`src/rtl/mips_bus_mem_unit.sv`:
```
// Load/store bus interface unit: turns one CPU byte/half/word request into a
// single Avalon-MM read or write and returns exactly one response per request.
// Misaligned or reserved-size requests and bus timeouts come back as errors so
// the CPU is never left waiting.
//
// state | meaning
// IDLE  | req_ready=1, waiting for a request
// BUS   | Avalon strobe asserted, waiting for waitrequest=0 or timeout
// RESP  | one-cycle resp_valid pulse, then back to IDLE
module mips_bus_mem_unit #(
  parameter int TIMEOUT = 256
) (
  input  logic        clk,
  input  logic        reset,
  input  logic        req_valid,
  output logic        req_ready,
  input  logic        req_write,
  input  logic [1:0]  req_size,
  input  logic        req_signed,
  input  logic [31:0] req_addr,
  input  logic [31:0] req_wdata,
  output logic        resp_valid,
  output logic [31:0] resp_rdata,
  output logic        resp_error,
  output logic [31:0] address,
  output logic        read,
  output logic        write,
  input  logic        waitrequest,
  output logic [31:0] writedata,
  output logic [3:0]  byteenable,
  input  logic [31:0] readdata
);

  localparam int CW = $clog2(TIMEOUT);

  typedef enum logic [1:0] {S_IDLE, S_BUS, S_RESP} state_t;

  state_t        state;
  logic [CW-1:0] counter;
  logic [1:0]    off_q;
  logic [1:0]    size_q;
  logic          signed_q;
  logic          write_q;

  logic          req_bad;
  logic [3:0]    be_calc;
  logic [31:0]   wd_calc;
  logic [31:0]   shifted;
  logic [31:0]   load_ext;

  // Classify the incoming request and build its lane enables and replicated store data
  always_comb begin
    req_bad = (req_size == 2'b11)
            | ((req_size == 2'b01) & req_addr[0])
            | ((req_size == 2'b10) & (|req_addr[1:0]));
    be_calc = 4'b1111;
    wd_calc = req_wdata;
    case (req_size)
      2'b00: begin
        be_calc = 4'b0001 << req_addr[1:0];
        wd_calc = {4{req_wdata[7:0]}};
      end
      2'b01: begin
        be_calc = 4'b0011 << req_addr[1:0];
        wd_calc = {2{req_wdata[15:0]}};
      end
      default: begin
        be_calc = 4'b1111;
        wd_calc = req_wdata;
      end
    endcase
  end

  // Pick the addressed lane(s) out of readdata and extend to 32 bits
  always_comb begin
    shifted  = readdata >> {off_q, 3'b000};
    load_ext = readdata;
    case (size_q)
      2'b00:   load_ext = signed_q ? {{24{shifted[7]}}, shifted[7:0]} : {24'b0, shifted[7:0]};
      2'b01:   load_ext = signed_q ? {{16{shifted[15]}}, shifted[15:0]} : {16'b0, shifted[15:0]};
      default: load_ext = readdata;
    endcase
  end

  // Request/bus/response sequencer; every output is a register written here
  always_ff @(posedge clk) begin
    if (!reset) begin
      state      <= S_IDLE;
      counter    <= '0;
      req_ready  <= 1'b0;
      resp_valid <= 1'b0;
      resp_error <= 1'b0;
      resp_rdata <= '0;
      address    <= '0;
      read       <= 1'b0;
      write      <= 1'b0;
      writedata  <= '0;
      byteenable <= '0;
      off_q      <= '0;
      size_q     <= '0;
      signed_q   <= 1'b0;
      write_q    <= 1'b0;
    end else begin
      case (state)
        S_IDLE: begin
          req_ready <= 1'b1;
          if (req_valid && req_ready) begin
            req_ready <= 1'b0;
            off_q     <= req_addr[1:0];
            size_q    <= req_size;
            signed_q  <= req_signed;
            write_q   <= req_write;
            if (req_bad) begin
              // rejected without ever touching the bus
              state      <= S_RESP;
              resp_valid <= 1'b1;
              resp_error <= 1'b1;
              resp_rdata <= '0;
            end else begin
              state      <= S_BUS;
              counter    <= '0;
              read       <= ~req_write;
              write      <= req_write;
              address    <= {req_addr[31:2], 2'b00};
              byteenable <= be_calc;
              writedata  <= wd_calc;
            end
          end
        end
        S_BUS: begin
          if (!waitrequest) begin
            read       <= 1'b0;
            write      <= 1'b0;
            state      <= S_RESP;
            resp_valid <= 1'b1;
            resp_error <= 1'b0;
            resp_rdata <= write_q ? 32'b0 : load_ext;
          end else if (counter == CW'(TIMEOUT - 1)) begin
            read       <= 1'b0;
            write      <= 1'b0;
            state      <= S_RESP;
            resp_valid <= 1'b1;
            resp_error <= 1'b1;
            resp_rdata <= '0;
          end else begin
            counter <= counter + CW'(1);
          end
        end
        S_RESP: begin
          state      <= S_IDLE;
          resp_valid <= 1'b0;
          resp_error <= 1'b0;
          resp_rdata <= '0;
          req_ready  <= 1'b1;
        end
        default: begin
          state     <= S_IDLE;
          read      <= 1'b0;
          write     <= 1'b0;
          req_ready <= 1'b0;
        end
      endcase
    end
  end

endmodule

```
`config.mk`:
```
export PLATFORM = ihp-sg13g2
export DESIGN_NAME = mips_bus_mem_unit
export DESIGN_NICKNAME = d
export VERILOG_FILES = /design/src/rtl/mips_bus_mem_unit.sv
export SDC_FILE = /design/constraint.sdc
export NUM_CORES = 1
export LEC_CHECK = 0
export CORE_AREA = 30 30 174 177
export CTS_CLUSTER_DIAMETER = 100
export DETAILED_ROUTE_END_ITERATION = 7
export DIE_AREA = 0 0 204 207
export DONT_BUFFER_PORTS = 1
export GPL_ROUTABILITY_DRIVEN = 0
export MAX_ROUTING_LAYER = Metal4
export PLACE_DENSITY = 0.72
export SLEW_MARGIN = 20
export SYNTH_ARGS = -nofsm -noshare
export SYNTH_HDL_FRONTEND = slang
export SYNTH_SLANG_ARGS = --single-unit
```
`constraint.sdc`:
```
create_clock -name clk -period 2.3 [get_ports clk]
set_input_delay 0.23 -clock clk [delete_from_list [all_inputs] [get_ports clk]]
set_output_delay 0.23 -clock clk [all_outputs]
set_load 0.005 [all_outputs]
```
==> results.ini, run 1 <==
[timing]
fin_skew_ps=5.391
min_period_ps=1568
hold_viol_final=1
whs_ps=-2.368
setup_ws_ps=731.6
setup_viol=0
drv_fanout=1
rsz0062_at_grt=no
finalSetupTns_ps=0
max_slew_margin_pct=82.34
min_period_over_period_pct=68.19
fmax_mhz=637.6
final-max-slew-violation-count=0
tightest_slew_ps=442.7

[synthesis]
ys.flop_type=dfrbpq_1
synth_compound_area_share_pct=22.59
synth_commonest_cells=o21ai_1, dfrbpq_1, a21oi_1
synth-seq-cells=119
yosysMostFrequentCell=o21ai_1
yosysTopAreaCell=dfrbpq_1
yosys-top-cells-area=dfrbpq_1, o21ai_1, a21oi_1
synthMuxAreaShare_pct=3.516
ys_warn_count=1
syn_area_um2=11400
ys_seq_area_share_pct=51.12
synth_cell_types=35
yosys.area.top_type_share_pct=51.12
syn_inst=718
synth_comb_area_leader=compound AO/OA/AOI/OAI gates
synthXorXnorAreaFrac_pct=0
postSynthAreaPerCell_um2=15.88
yosys.area_share.simple_pct=14.43

[grt]
grt_most_used_layer=Metal2
use_metal4_pct=0.5367
grt_pass1_vias=5859
grt_antenna_before_repair=0
use_metal2_pct=23.24
gr-usage-metal3_pct=14.97
grt_max_degree=30
groute.usage.overall_pct=13.10
grt_pass1_wl_um=44150
grt-ovfl-total=0

[finish]
nets=1050
syn2layout_area_growth_pct=27.37
nFillCells=909
seq_area_um2=5830
n_antenna_cell=0
multi_input_area_um2=4623
stdcell_count=953
drive_gt1_share_pct=6.191

[route]
first_pass_iters=5
vias=5920
drcViolationCount=0
antenna_left=0
wl_metal4_um=1344
drtIter0Drc=454
drt_wl_total_um=30440
wl_metal2_um=15480
metal3WireLength_um=13610
routedWlPerCell_um=31.94
vias_per_cell=6.212

[placed_design]
pre_cts_slack_ps=781.8
io_buffers=0
placedCellCount=835
dp_hpwl_um=23290

[power]
power.switching_mw=1.077
p_sw_share_pct=17.40
p_per_area_nw_per_um2=426.0
internal_power_mw=5.110
pwr-share-comb_pct=6.0
p_seq_share_pct=47.4
power.leakage_nw=490.0
total_power_mw=6.188
p_clk_share_pct=46.6
max-vdd-ir-drop_mv=5.556

[cts]
clock-sinks=119
clockRootBuffer=buf_8
cts_setup_buffers=0
numCtsBuffers=49
cts_buffer_depth=3
cts_tree=done
cts_resized=0
insertion_delay_ps=370
cts.hold.buffers_added=58
clkTransAtPathRegs_ps=20
htreeDepth=5

[floorplan]
fp.dieH_um=207
initial_core_util_pct=55.32
tap_cells=0
die_area_um2=42230
core_area_um2=20620
rows=38
die_w_um=204
ios=209

[setup_path]
arrival_ps=1800
cp_max_fo=8
path_class=reg -> reg
end_kind=register
critPathLaunchType=register
worst-r2r-setup-slack_ps=730
cp.required_ps=2530

[outcome]
status=complete, but fails checks
violations=hold timing, fanout limit

[run]
drv_cap=0

[hold_path]
hold_path_class=in -> reg

[through the flow]
step / util [%] / hold slack, ps / instance area (µm²)
floorplan: - / 263.1 / 12270
global route: 70.45 / 2.043 / 14520
finish: 70.45 / -2.368 / 14520
CTS: 70.38 / 2.606 / 14510
detailed placement: 58.26 / 308.4 / 12010
global placement: 58.26 / 304.0 / 12010
[metal layers]
layer / up-vias / part of all wire (%)
Metal2: 2805 / 51
Metal1: 2899 / -
Metal5: - / 0
Metal3: 216 / 45
Metal4: 0 / 4.4
[final timing paths]
path	from	endpoint	cells after the start
worst min-delay path	req_size[1]	size_q[1]$_SDFFE_PN0P_	2
worst max-delay path	state[0]$_SDFFE_PN0P_	address[8]$_SDFFE_PN0P_	8
worst max register to register	state[0]$_SDFFE_PN0P_	address[8]$_SDFFE_PN0P_	8
worst min register to register	counter[7]$_SDFFE_PN0P_	counter[7]$_SDFFE_PN0P_	2
[logic make-up after synthesis]
group / Yosys count
other cells: 2
compound gates: 276
flops: 119
simple gates: 195
buf+inv: 105
mux: 21
[layout by cell type (no fill, tap or decap)]
cell | Yosys | routed
a21o_1 | 10 | 10
a21o_2 | 1 | 1
a21oi_1 | 114 | 114
a221oi_1 | 3 | 3
a22oi_1 | 8 | 8
and2_1 | 4 | 4
and3_1 | 2 | 2
and4_1 | 3 | 3
buf_1 | 34 | 66
buf_16 | 1 | 16
buf_8 | 8 | 33
dfrbpq_1 | 119 | 119
dlygate4sd3_1 | 0 | 58
inv_1 | 38 | 47
inv_2 | 1 | 1
mux2_1 | 20 | 20
mux4_1 | 1 | 1
nand2_1 | 96 | 96
nand2_2 | 1 | 1
nand2b_1 | 11 | 11
nand2b_2 | 1 | 1
nand3_1 | 11 | 11
nand3b_1 | 2 | 2
nand4_1 | 2 | 2
nor2_1 | 19 | 19
nor2_2 | 3 | 3
nor2b_1 | 16 | 16
nor3_1 | 20 | 20
nor3_2 | 1 | 1
nor4_2 | 2 | 2
o21ai_1 | 140 | 140
or4_1 | 1 | 1
tiehi | 1 | 119
tielo | 1 | 2
[critical path: stages, from the launching register on]
cell and delay (ps):
dfrbpq_1 270, nor2_2 110, nand2b_1 80, buf_1 160
buf_1 190, buf_1 200, buf_1 220, o21ai_1 100
a21oi_1 100
[registers in the layout, summed over array words and instances, names as in the netlist]
register	cells
counter	8
resp_valid	1
size_q	2
writedata	32
write_q	1
off_q	2
write	1
signed_q	1
resp_rdata	32
resp_error	1
address	30
byteenable	4
read	1
state	2
req_ready	1
[power by group through the flow]
stage / Combinational (mW) / Sequential, mW / Clock [mW]
final: 0.369 / 2.93 / 2.89
after global routing: 0.404 / 2.94 / 3.02
after CTS: 0.355 / 2.93 / 2.90
after detailed placement: 0.287 / 2.96 / 0
after global placement: 0.278 / 2.95 / 0
after floorplan: 0.262 / 2.93 / 0
[layout make-up]
class                   count  share of cell area (%)
inverters                  39                   1.474
multi-input cells         492                   31.83
clock buffers              49                   10.36
tie cells                 121                   6.046
repair buffers            124                   9.819
flip-flops and latches    119                   40.14
clock inverters             9                  0.3373
No activity file was read; power rests on OpenSTA's default activity.
==> run 2: changes to the inputs <==
--- a/config.mk
+++ b/config.mk
@@ -12,7 +12,7 @@
 export DONT_BUFFER_PORTS = 1
 export GPL_ROUTABILITY_DRIVEN = 0
 export MAX_ROUTING_LAYER = Metal4
-export PLACE_DENSITY = 0.72
+export PLACE_DENSITY = 0.75
 export SLEW_MARGIN = 20
 export SYNTH_ARGS = -nofsm -noshare
 export SYNTH_HDL_FRONTEND = slang
==> constraint.sdc (replaced) <==
create_clock -name clk -period 1.4 [get_ports clk]
set_input_delay 0.14 -clock clk [delete_from_list [all_inputs] [get_ports clk]]
set_output_delay 0.14 -clock clk [all_outputs]
set_load 0.005 [all_outputs]
==> results.ini, run 2 (same netlist as run 1, synthesis figures left out) <==
[grt]
grt_pass1_vias=6088  ; was 5,859
groute.usage.overall_pct=13.69  ; was 13.10%
grt_antenna_before_repair=0  ; unchanged
grt_max_degree=28  ; was 30
grt_pass1_wl_um=46530  ; was 44,150 µm
grt-ovfl-total=0  ; unchanged

[timing]
min_period_over_period_pct=94.77  ; was 68.19%
min_period_ps=1327  ; was 1568 ps
rsz0062_at_grt=no  ; unchanged
final-max-slew-violation-count=0  ; unchanged
whs_ps=-19.90  ; was -2.368 ps
finalSetupTns_ps=0  ; unchanged
fmax_mhz=753.7  ; was 637.6 MHz
tightest_slew_ps=313.7  ; was 442.7 ps
setup_viol=0  ; unchanged
drv_fanout=1  ; unchanged
setup_ws_ps=73.28  ; was 731.6 ps
max_slew_margin_pct=87.49  ; was 82.34%
fin_skew_ps=5.727  ; was 5.391 ps
hold_viol_final=4  ; was 1

[cts]
cts_buffer_depth=3  ; unchanged
htreeDepth=5  ; unchanged
cts_setup_buffers=0  ; unchanged
cts_tree=done  ; unchanged
numCtsBuffers=49  ; unchanged
clockRootBuffer=buf_8  ; unchanged
clock-sinks=119  ; unchanged
insertion_delay_ps=360  ; was 370 ps
clkTransAtPathRegs_ps=20  ; about the same

[hold_path]
hold_path_class=in -> reg  ; unchanged

[setup_path]
r2r-end=address[13]$_SDFFE_PN0P_  ; was address[8]$_SDFFE_PN0P_
arrival_ps=1560  ; was 1800 ps
worstRegToRegCells=7  ; was 8
end_kind=register  ; unchanged
cp_max_fo=8  ; unchanged
setup.worst_path.end=address[13]$_SDFFE_PN0P_  ; was address[8]$_SDFFE_PN0P_
critPathMostFrequentCell=buf_2  ; was buf_1
cp.required_ps=1640  ; was 2530 ps
slowest_stage=dfrbpq_1  ; unchanged
r2r_start=state[0]$_SDFFE_PN0P_  ; unchanged
path_cells=nor2_2, nand2b_1, buf_2, buf_1, buf_2, o21ai_1, a21oi_1  ; was nor2_2, nand2b_1, buf_1, buf_1, buf_1, buf_1, o21ai_1, a21oi_1
worst-r2r-setup-slack_ps=70  ; was 730 ps
slowest_delay_ps=230  ; was 270 ps
crit_start=state[0]$_SDFFE_PN0P_  ; unchanged
path_class=reg -> reg  ; unchanged
critPathLaunchType=register  ; unchanged

[run]
drv_cap=0  ; unchanged

[finish]
final_core_util_pct=72.15  ; was 70.45%
syn2layout_area_growth_pct=30.44  ; was 27.37%
drive_gt1_share_pct=7.873  ; was 6.191%
nets=1075  ; was 1,050
mostFrequentLayoutCell=o21ai_1  ; unchanged
final_area_um2=14870  ; was 14,520 µm²
seq_area_um2=5830  ; unchanged
nFillCells=865  ; was 909
n_antenna_cell=0  ; unchanged
multi_input_area_um2=4623  ; unchanged
layout_common_cells=o21ai_1, dfrbpq_1, tiehi, a21oi_1, nand2_1  ; unchanged
reg.largest.list=resp_rdata: 32 flops, writedata: 32 flops, address: 30 flops  ; unchanged

[route]
routedWlPerCell_um=32.49  ; was 31.94 µm
vias=6094  ; was 5,920
drtIter0Drc=409  ; was 454
wl_metal2_um=16520  ; was 15,480 µm
metal3WireLength_um=13820  ; was 13,610 µm
antenna_left=0  ; unchanged
drcViolationCount=0  ; unchanged
first_pass_iters=5  ; unchanged
vias_per_cell=6.231  ; was 6.212
wl_metal4_um=1438  ; was 1344 µm
drt_wl_total_um=31780  ; was 30,440 µm

[outcome]
status=complete, but fails checks  ; unchanged
violations=hold timing, fanout limit  ; unchanged

[floorplan]
die_w_um=204  ; unchanged
core_area_um2=20620  ; unchanged
fp.dieH_um=207  ; unchanged
ios=209  ; unchanged
die_area_um2=42230  ; unchanged
rows=38  ; unchanged
tap_cells=0  ; unchanged
initial_core_util_pct=55.32  ; unchanged

[placed_design]
place_area_um2=12100  ; was 12,010 µm²
io_buffers=0  ; unchanged
dp_hpwl_um=23650  ; was 23,290 µm
pre_cts_slack_ps=67.94  ; was 781.8 ps

[power]
max-vdd-ir-drop_mv=35.95  ; was 5.556 mV
power.switching_mw=1.752  ; was 1.077 mW
pwr-share-comb_pct=6.4  ; was 6.0%
p_clk_share_pct=46.2  ; was 46.6%
total_power_mw=10.18  ; was 6.188 mW
p_sw_share_pct=17.21  ; was 17.40%
p_per_area_nw_per_um2=684.5  ; was 426.0 nW/µm²
power.leakage_nw=479.9  ; was 490.0 nW
internal_power_mw=8.429  ; was 5.110 mW
p_seq_share_pct=47.3  ; was 47.4%

-- run 2: cell count changes in the layout (fill, tap and decap cells not counted) --
cell,delta
buf_2,+18
dlygate4sd3_1,+15
buf_1,-8
-- run 2: metal layers --
metal | vias to the layer above | GRT usage, % | share of wire [%]
Metal1 | 2951 | - | -
Metal2 | 2901 | 25.18 | 52
Metal3 | 242 | 15.26 | 43
Metal4 | 0 | 0.1473 | 4.5
Metal5 | - | - | 0
-- run 2: layout make-up --
class / count / area share (%)
Multi-Input combinational cell: 492 / 31.08
Inverter: 39 / 1.439
Sequential cell: 119 / 39.19
Clock inverter: 9 / 0.3293
Timing Repair Buffer: 149 / 11.94
Tie cell: 121 / 5.904
Clock buffer: 49 / 10.11
-- run 2: repair_timing --
item,4_1_cts,5_1_grt
endpoints found under the setup margin,0,17
resized for setup,0,8
hold endpoints to repair,85,0
hold buffers,73,0
-- run 2: per-stage QoR --
step | instances | hold slack, ps
after floorplan | 837 | 238.7
after global placement | 845 | 241.5
after detailed placement | 845 | 244.1
after CTS | 976 | 0.8560
after global routing | 978 | 3.510
final | 978 | -19.90
-- run 2: worst min path at each step --
stage | start | endpoint | slack [ps] | depth (start not counted)
after floorplan | req_write | write$_SDFFE_PN0P_ | 240 | 2
after global placement | reset | state[0]$_SDFFE_PN0P_ | 240 | 1
after detailed placement | reset | state[0]$_SDFFE_PN0P_ | 240 | 1
after CTS | req_wdata[31] | writedata[31]$_SDFFE_PN0P_ | 0.9 | 4
after global routing | req_wdata[8] | writedata[8]$_SDFFE_PN0P_ | 4 | 3
final | req_size[1] | writedata[29]$_SDFFE_PN0P_ | -20 | 3
-- run 2: worst max-delay path: cells and delay by family (launching register included) --
family          cells  cell delay (ps)
buf+inv             3              470
simple gates        2              270
flops               1              230
compound gates      2              230
-- run 2: power groups by stage --
stage	logic (mW)	clock network, mW	registers (mW)
global route	0.710	4.93	4.83
finish	0.652	4.71	4.82
global placement	0.461	0	4.85
detailed placement	0.478	0	4.86
CTS	0.620	4.75	4.82
floorplan	0.430	0	4.81
==> run 3: changes to the inputs <==
--- a/config.mk
+++ b/config.mk
@@ -5,6 +5,7 @@
 export SDC_FILE = /design/constraint.sdc
 export NUM_CORES = 1
 export LEC_CHECK = 0
+export ABC_AREA = 1
 export CORE_AREA = 30 30 174 177
 export CTS_CLUSTER_DIAMETER = 100
 export DETAILED_ROUTE_END_ITERATION = 7
==> results.ini, run 3 <==
[synthesis]
syn_area_um2=11430  ; was 11,400 µm²
ys_warn_count=1  ; unchanged
synth_commonest_cells=a21oi_1, dfrbpq_1, o21ai_1  ; was o21ai_1, dfrbpq_1, a21oi_1
synth_compound_area_share_pct=21.90  ; was 22.59%
ys.flop_type=dfrbpq_1  ; unchanged
synth_cell_types=27  ; was 35
ys_seq_area_share_pct=50.99  ; was 51.12%
yosysMostFrequentCell=a21oi_1  ; was o21ai_1
yosys-top-cells-area=dfrbpq_1, a21oi_1, o21ai_1  ; was dfrbpq_1, o21ai_1, a21oi_1
syn_inst=758  ; was 718
yosys.area_share.simple_pct=16.84  ; was 14.43%
synth_comb_area_leader=compound AO/OA/AOI/OAI gates  ; unchanged
postSynthAreaPerCell_um2=15.08  ; was 15.88 µm²
synthMuxAreaShare_pct=0  ; was 3.516%
yosys.area.top_type_share_pct=50.99  ; was 51.12%
synthXorXnorAreaFrac_pct=0  ; unchanged
synth-seq-cells=119  ; unchanged
yosysTopAreaCell=dfrbpq_1  ; unchanged

[setup_path]
cp.required_ps=1630  ; was 1640 ps
end_kind=register  ; unchanged
path_class=in -> reg  ; was reg -> reg
critPathLaunchType=input port  ; was register
arrival_ps=1640  ; was 1560 ps
worst-r2r-setup-slack_ps=60  ; was 70 ps
cp_max_fo=8  ; unchanged

[cts]
clock-sinks=119  ; unchanged
cts_tree=done  ; unchanged
clockRootBuffer=buf_8  ; unchanged
numCtsBuffers=49  ; unchanged
htreeDepth=5  ; unchanged
clkTransAtPathRegs_ps=20  ; about the same
cts_buffer_depth=3  ; unchanged
insertion_delay_ps=360  ; about the same

[grt]
grt-ovfl-total=0  ; unchanged
grt_pass1_vias=5983  ; was 6,088
grt_antenna_before_repair=0  ; unchanged
grt_pass1_wl_um=44710  ; was 46,530 µm
groute.usage.overall_pct=13.06  ; was 13.69%
grt_max_degree=82  ; was 28

[route]
drt_wl_total_um=32190  ; was 31,780 µm
wl_metal2_um=16600  ; was 16,520 µm
routedWlPerCell_um=30.66  ; was 32.49 µm
first_pass_iters=5  ; unchanged
antenna_left=0  ; unchanged
vias=6371  ; was 6,094
wl_metal4_um=1767  ; was 1438 µm
metal3WireLength_um=13830  ; was 13,820 µm
drcViolationCount=0  ; unchanged
vias_per_cell=6.068  ; was 6.231
drtIter0Drc=588  ; was 409

[timing]
setup_viol=2  ; was 0
hold_viol_final=71  ; was 4
fmax_mhz=707.7  ; was 753.7 MHz
whs_ps=-122.5  ; was -19.90 ps
max_slew_margin_pct=90.65  ; was 87.49%
finalSetupTns_ps=-22.68  ; was 0 ps
setup_ws_ps=-12.95  ; was 73.28 ps
tightest_slew_ps=234.5  ; was 313.7 ps
final-max-slew-violation-count=0  ; unchanged
fin_skew_ps=5.332  ; was 5.727 ps
min_period_ps=1413  ; was 1327 ps
min_period_over_period_pct=100.9  ; was 94.77%
drv_fanout=1  ; unchanged

[finish]
syn2layout_area_growth_pct=34.77  ; was 30.44%
nets=1147  ; was 1,075
reg.largest.list=resp_rdata: 32 flops, writedata: 32 flops, address: 30 flops  ; unchanged
final_core_util_pct=74.74  ; was 72.15%
layout_common_cells=a21oi_1, tiehi, dfrbpq_1, o21ai_1, inv_1  ; was o21ai_1, dfrbpq_1, tiehi, a21oi_1, nand2_1
mostFrequentLayoutCell=a21oi_1  ; was o21ai_1
drive_gt1_share_pct=12.38  ; was 7.873%
n_antenna_cell=0  ; unchanged

[power]
p_seq_share_pct=46.8  ; was 47.3%
max-vdd-ir-drop_mv=8.190  ; was 35.95 mV
internal_power_mw=8.686  ; was 8.429 mW
p_per_area_nw_per_um2=694.2  ; was 684.5 nW/µm²
power.leakage_nw=453.6  ; was 479.9 nW
p_clk_share_pct=44.5  ; was 46.2%
power.switching_mw=2.010  ; was 1.752 mW
pwr-share-comb_pct=8.7  ; was 6.4%
p_sw_share_pct=18.79  ; was 17.21%

[placed_design]
io_buffers=0  ; unchanged
pre_cts_slack_ps=65.26  ; was 67.94 ps
dp_hpwl_um=22880  ; was 23,650 µm

[floorplan]
tap_cells=0  ; unchanged
die_area_um2=42230  ; unchanged
rows=38  ; unchanged
fp.dieH_um=207  ; unchanged
initial_core_util_pct=55.46  ; was 55.32%
ios=209  ; unchanged
die_w_um=204  ; unchanged
core_area_um2=20620  ; unchanged

[hold_path]
hold_path_class=in -> reg  ; unchanged

[run]
drv_cap=0  ; unchanged

[outcome]
status=complete, but fails checks  ; unchanged
violations=hold timing, fanout limit, setup timing  ; was hold timing, fanout limit

[run 3: per-layer routing]
layer | part of all wire (%) | track usage, %
Metal4 | 5.5 | 0.1894
Metal2 | 52 | 23.96
Metal5 | 0 | -
Metal3 | 43 | 14.59
[run 3: cell type report]
cell class	count	area (µm²)
timing repair buffer	168	2194
tie	121	878.2
multi-input combinational	491	4433
inverter	93	517.1
fill	851	5207
clock buffer	49	1504
sequential	119	5833
clock inverter	9	48.99
[run 3: worst paths after layout]
check / startpoint / endpoint / cells after the start
min: reset / address[16]$_SDFFE_PN0P_ / 2
min reg2reg: counter[3]$_SDFFE_PN0P_ / counter[3]$_SDFFE_PN0P_ / 2
max reg2reg: counter[2]$_SDFFE_PN0P_ / resp_rdata[26]$_SDFFE_PN0P_ / 9
max: req_size[0] / writedata[28]$_SDFFE_PN0P_ / 7
[run 3: power groups by stage]
stage	Sequential, mW	Clock (mW)	Combinational [mW]
6_report	5.01	4.75	0.935
5_1_grt	5.03	4.96	1.02
4_1_cts	5.01	4.78	0.838
3_5_place_dp	5.04	0	0.684
3_3_place_gp	5.04	0	0.654
2_1_floorplan	4.97	0	0.623
[run 3: what timing repair did]
item,in CTS,in global routing
gates resized for setup,0,15
endpoints found under the hold margin,90,44
setup buffers,0,6
hold buffers,76,15
endpoints found under the setup margin,0,69
[run 3: critical path, cell delays in order]
cell and delay (ps):
dlygate4sd3_1 370, inv_1 50, nor2_1 150, buf_1 240, a221oi_1 160, dlygate4sd3_1 440
a21oi_1 80
[run 3: logic make-up (layout without fill, tap and decap cells)]
kind of cell,Yosys count,in the layout
AOI/OAI and AO/OA,265,265
and+or+nand+nor,226,226
buffers and inverters,146,319
DFF,119,119
other,2,121
[run 3: metrics by stage]
step | instances | cell area (µm²) | hold WS (ps) | power, mW
2_1_floorplan | 877 | 12300 | 239.5 | 5.592
3_3_place_gp | 895 | 12290 | 242.3 | 5.694
3_5_place_dp | 895 | 12290 | 244.9 | 5.729
4_1_cts | 1029 | 15080 | -116.5 | 10.63
5_1_grt | 1050 | 15410 | -81.67 | 11.00
6_report | 1050 | 15410 | -122.5 | 10.70
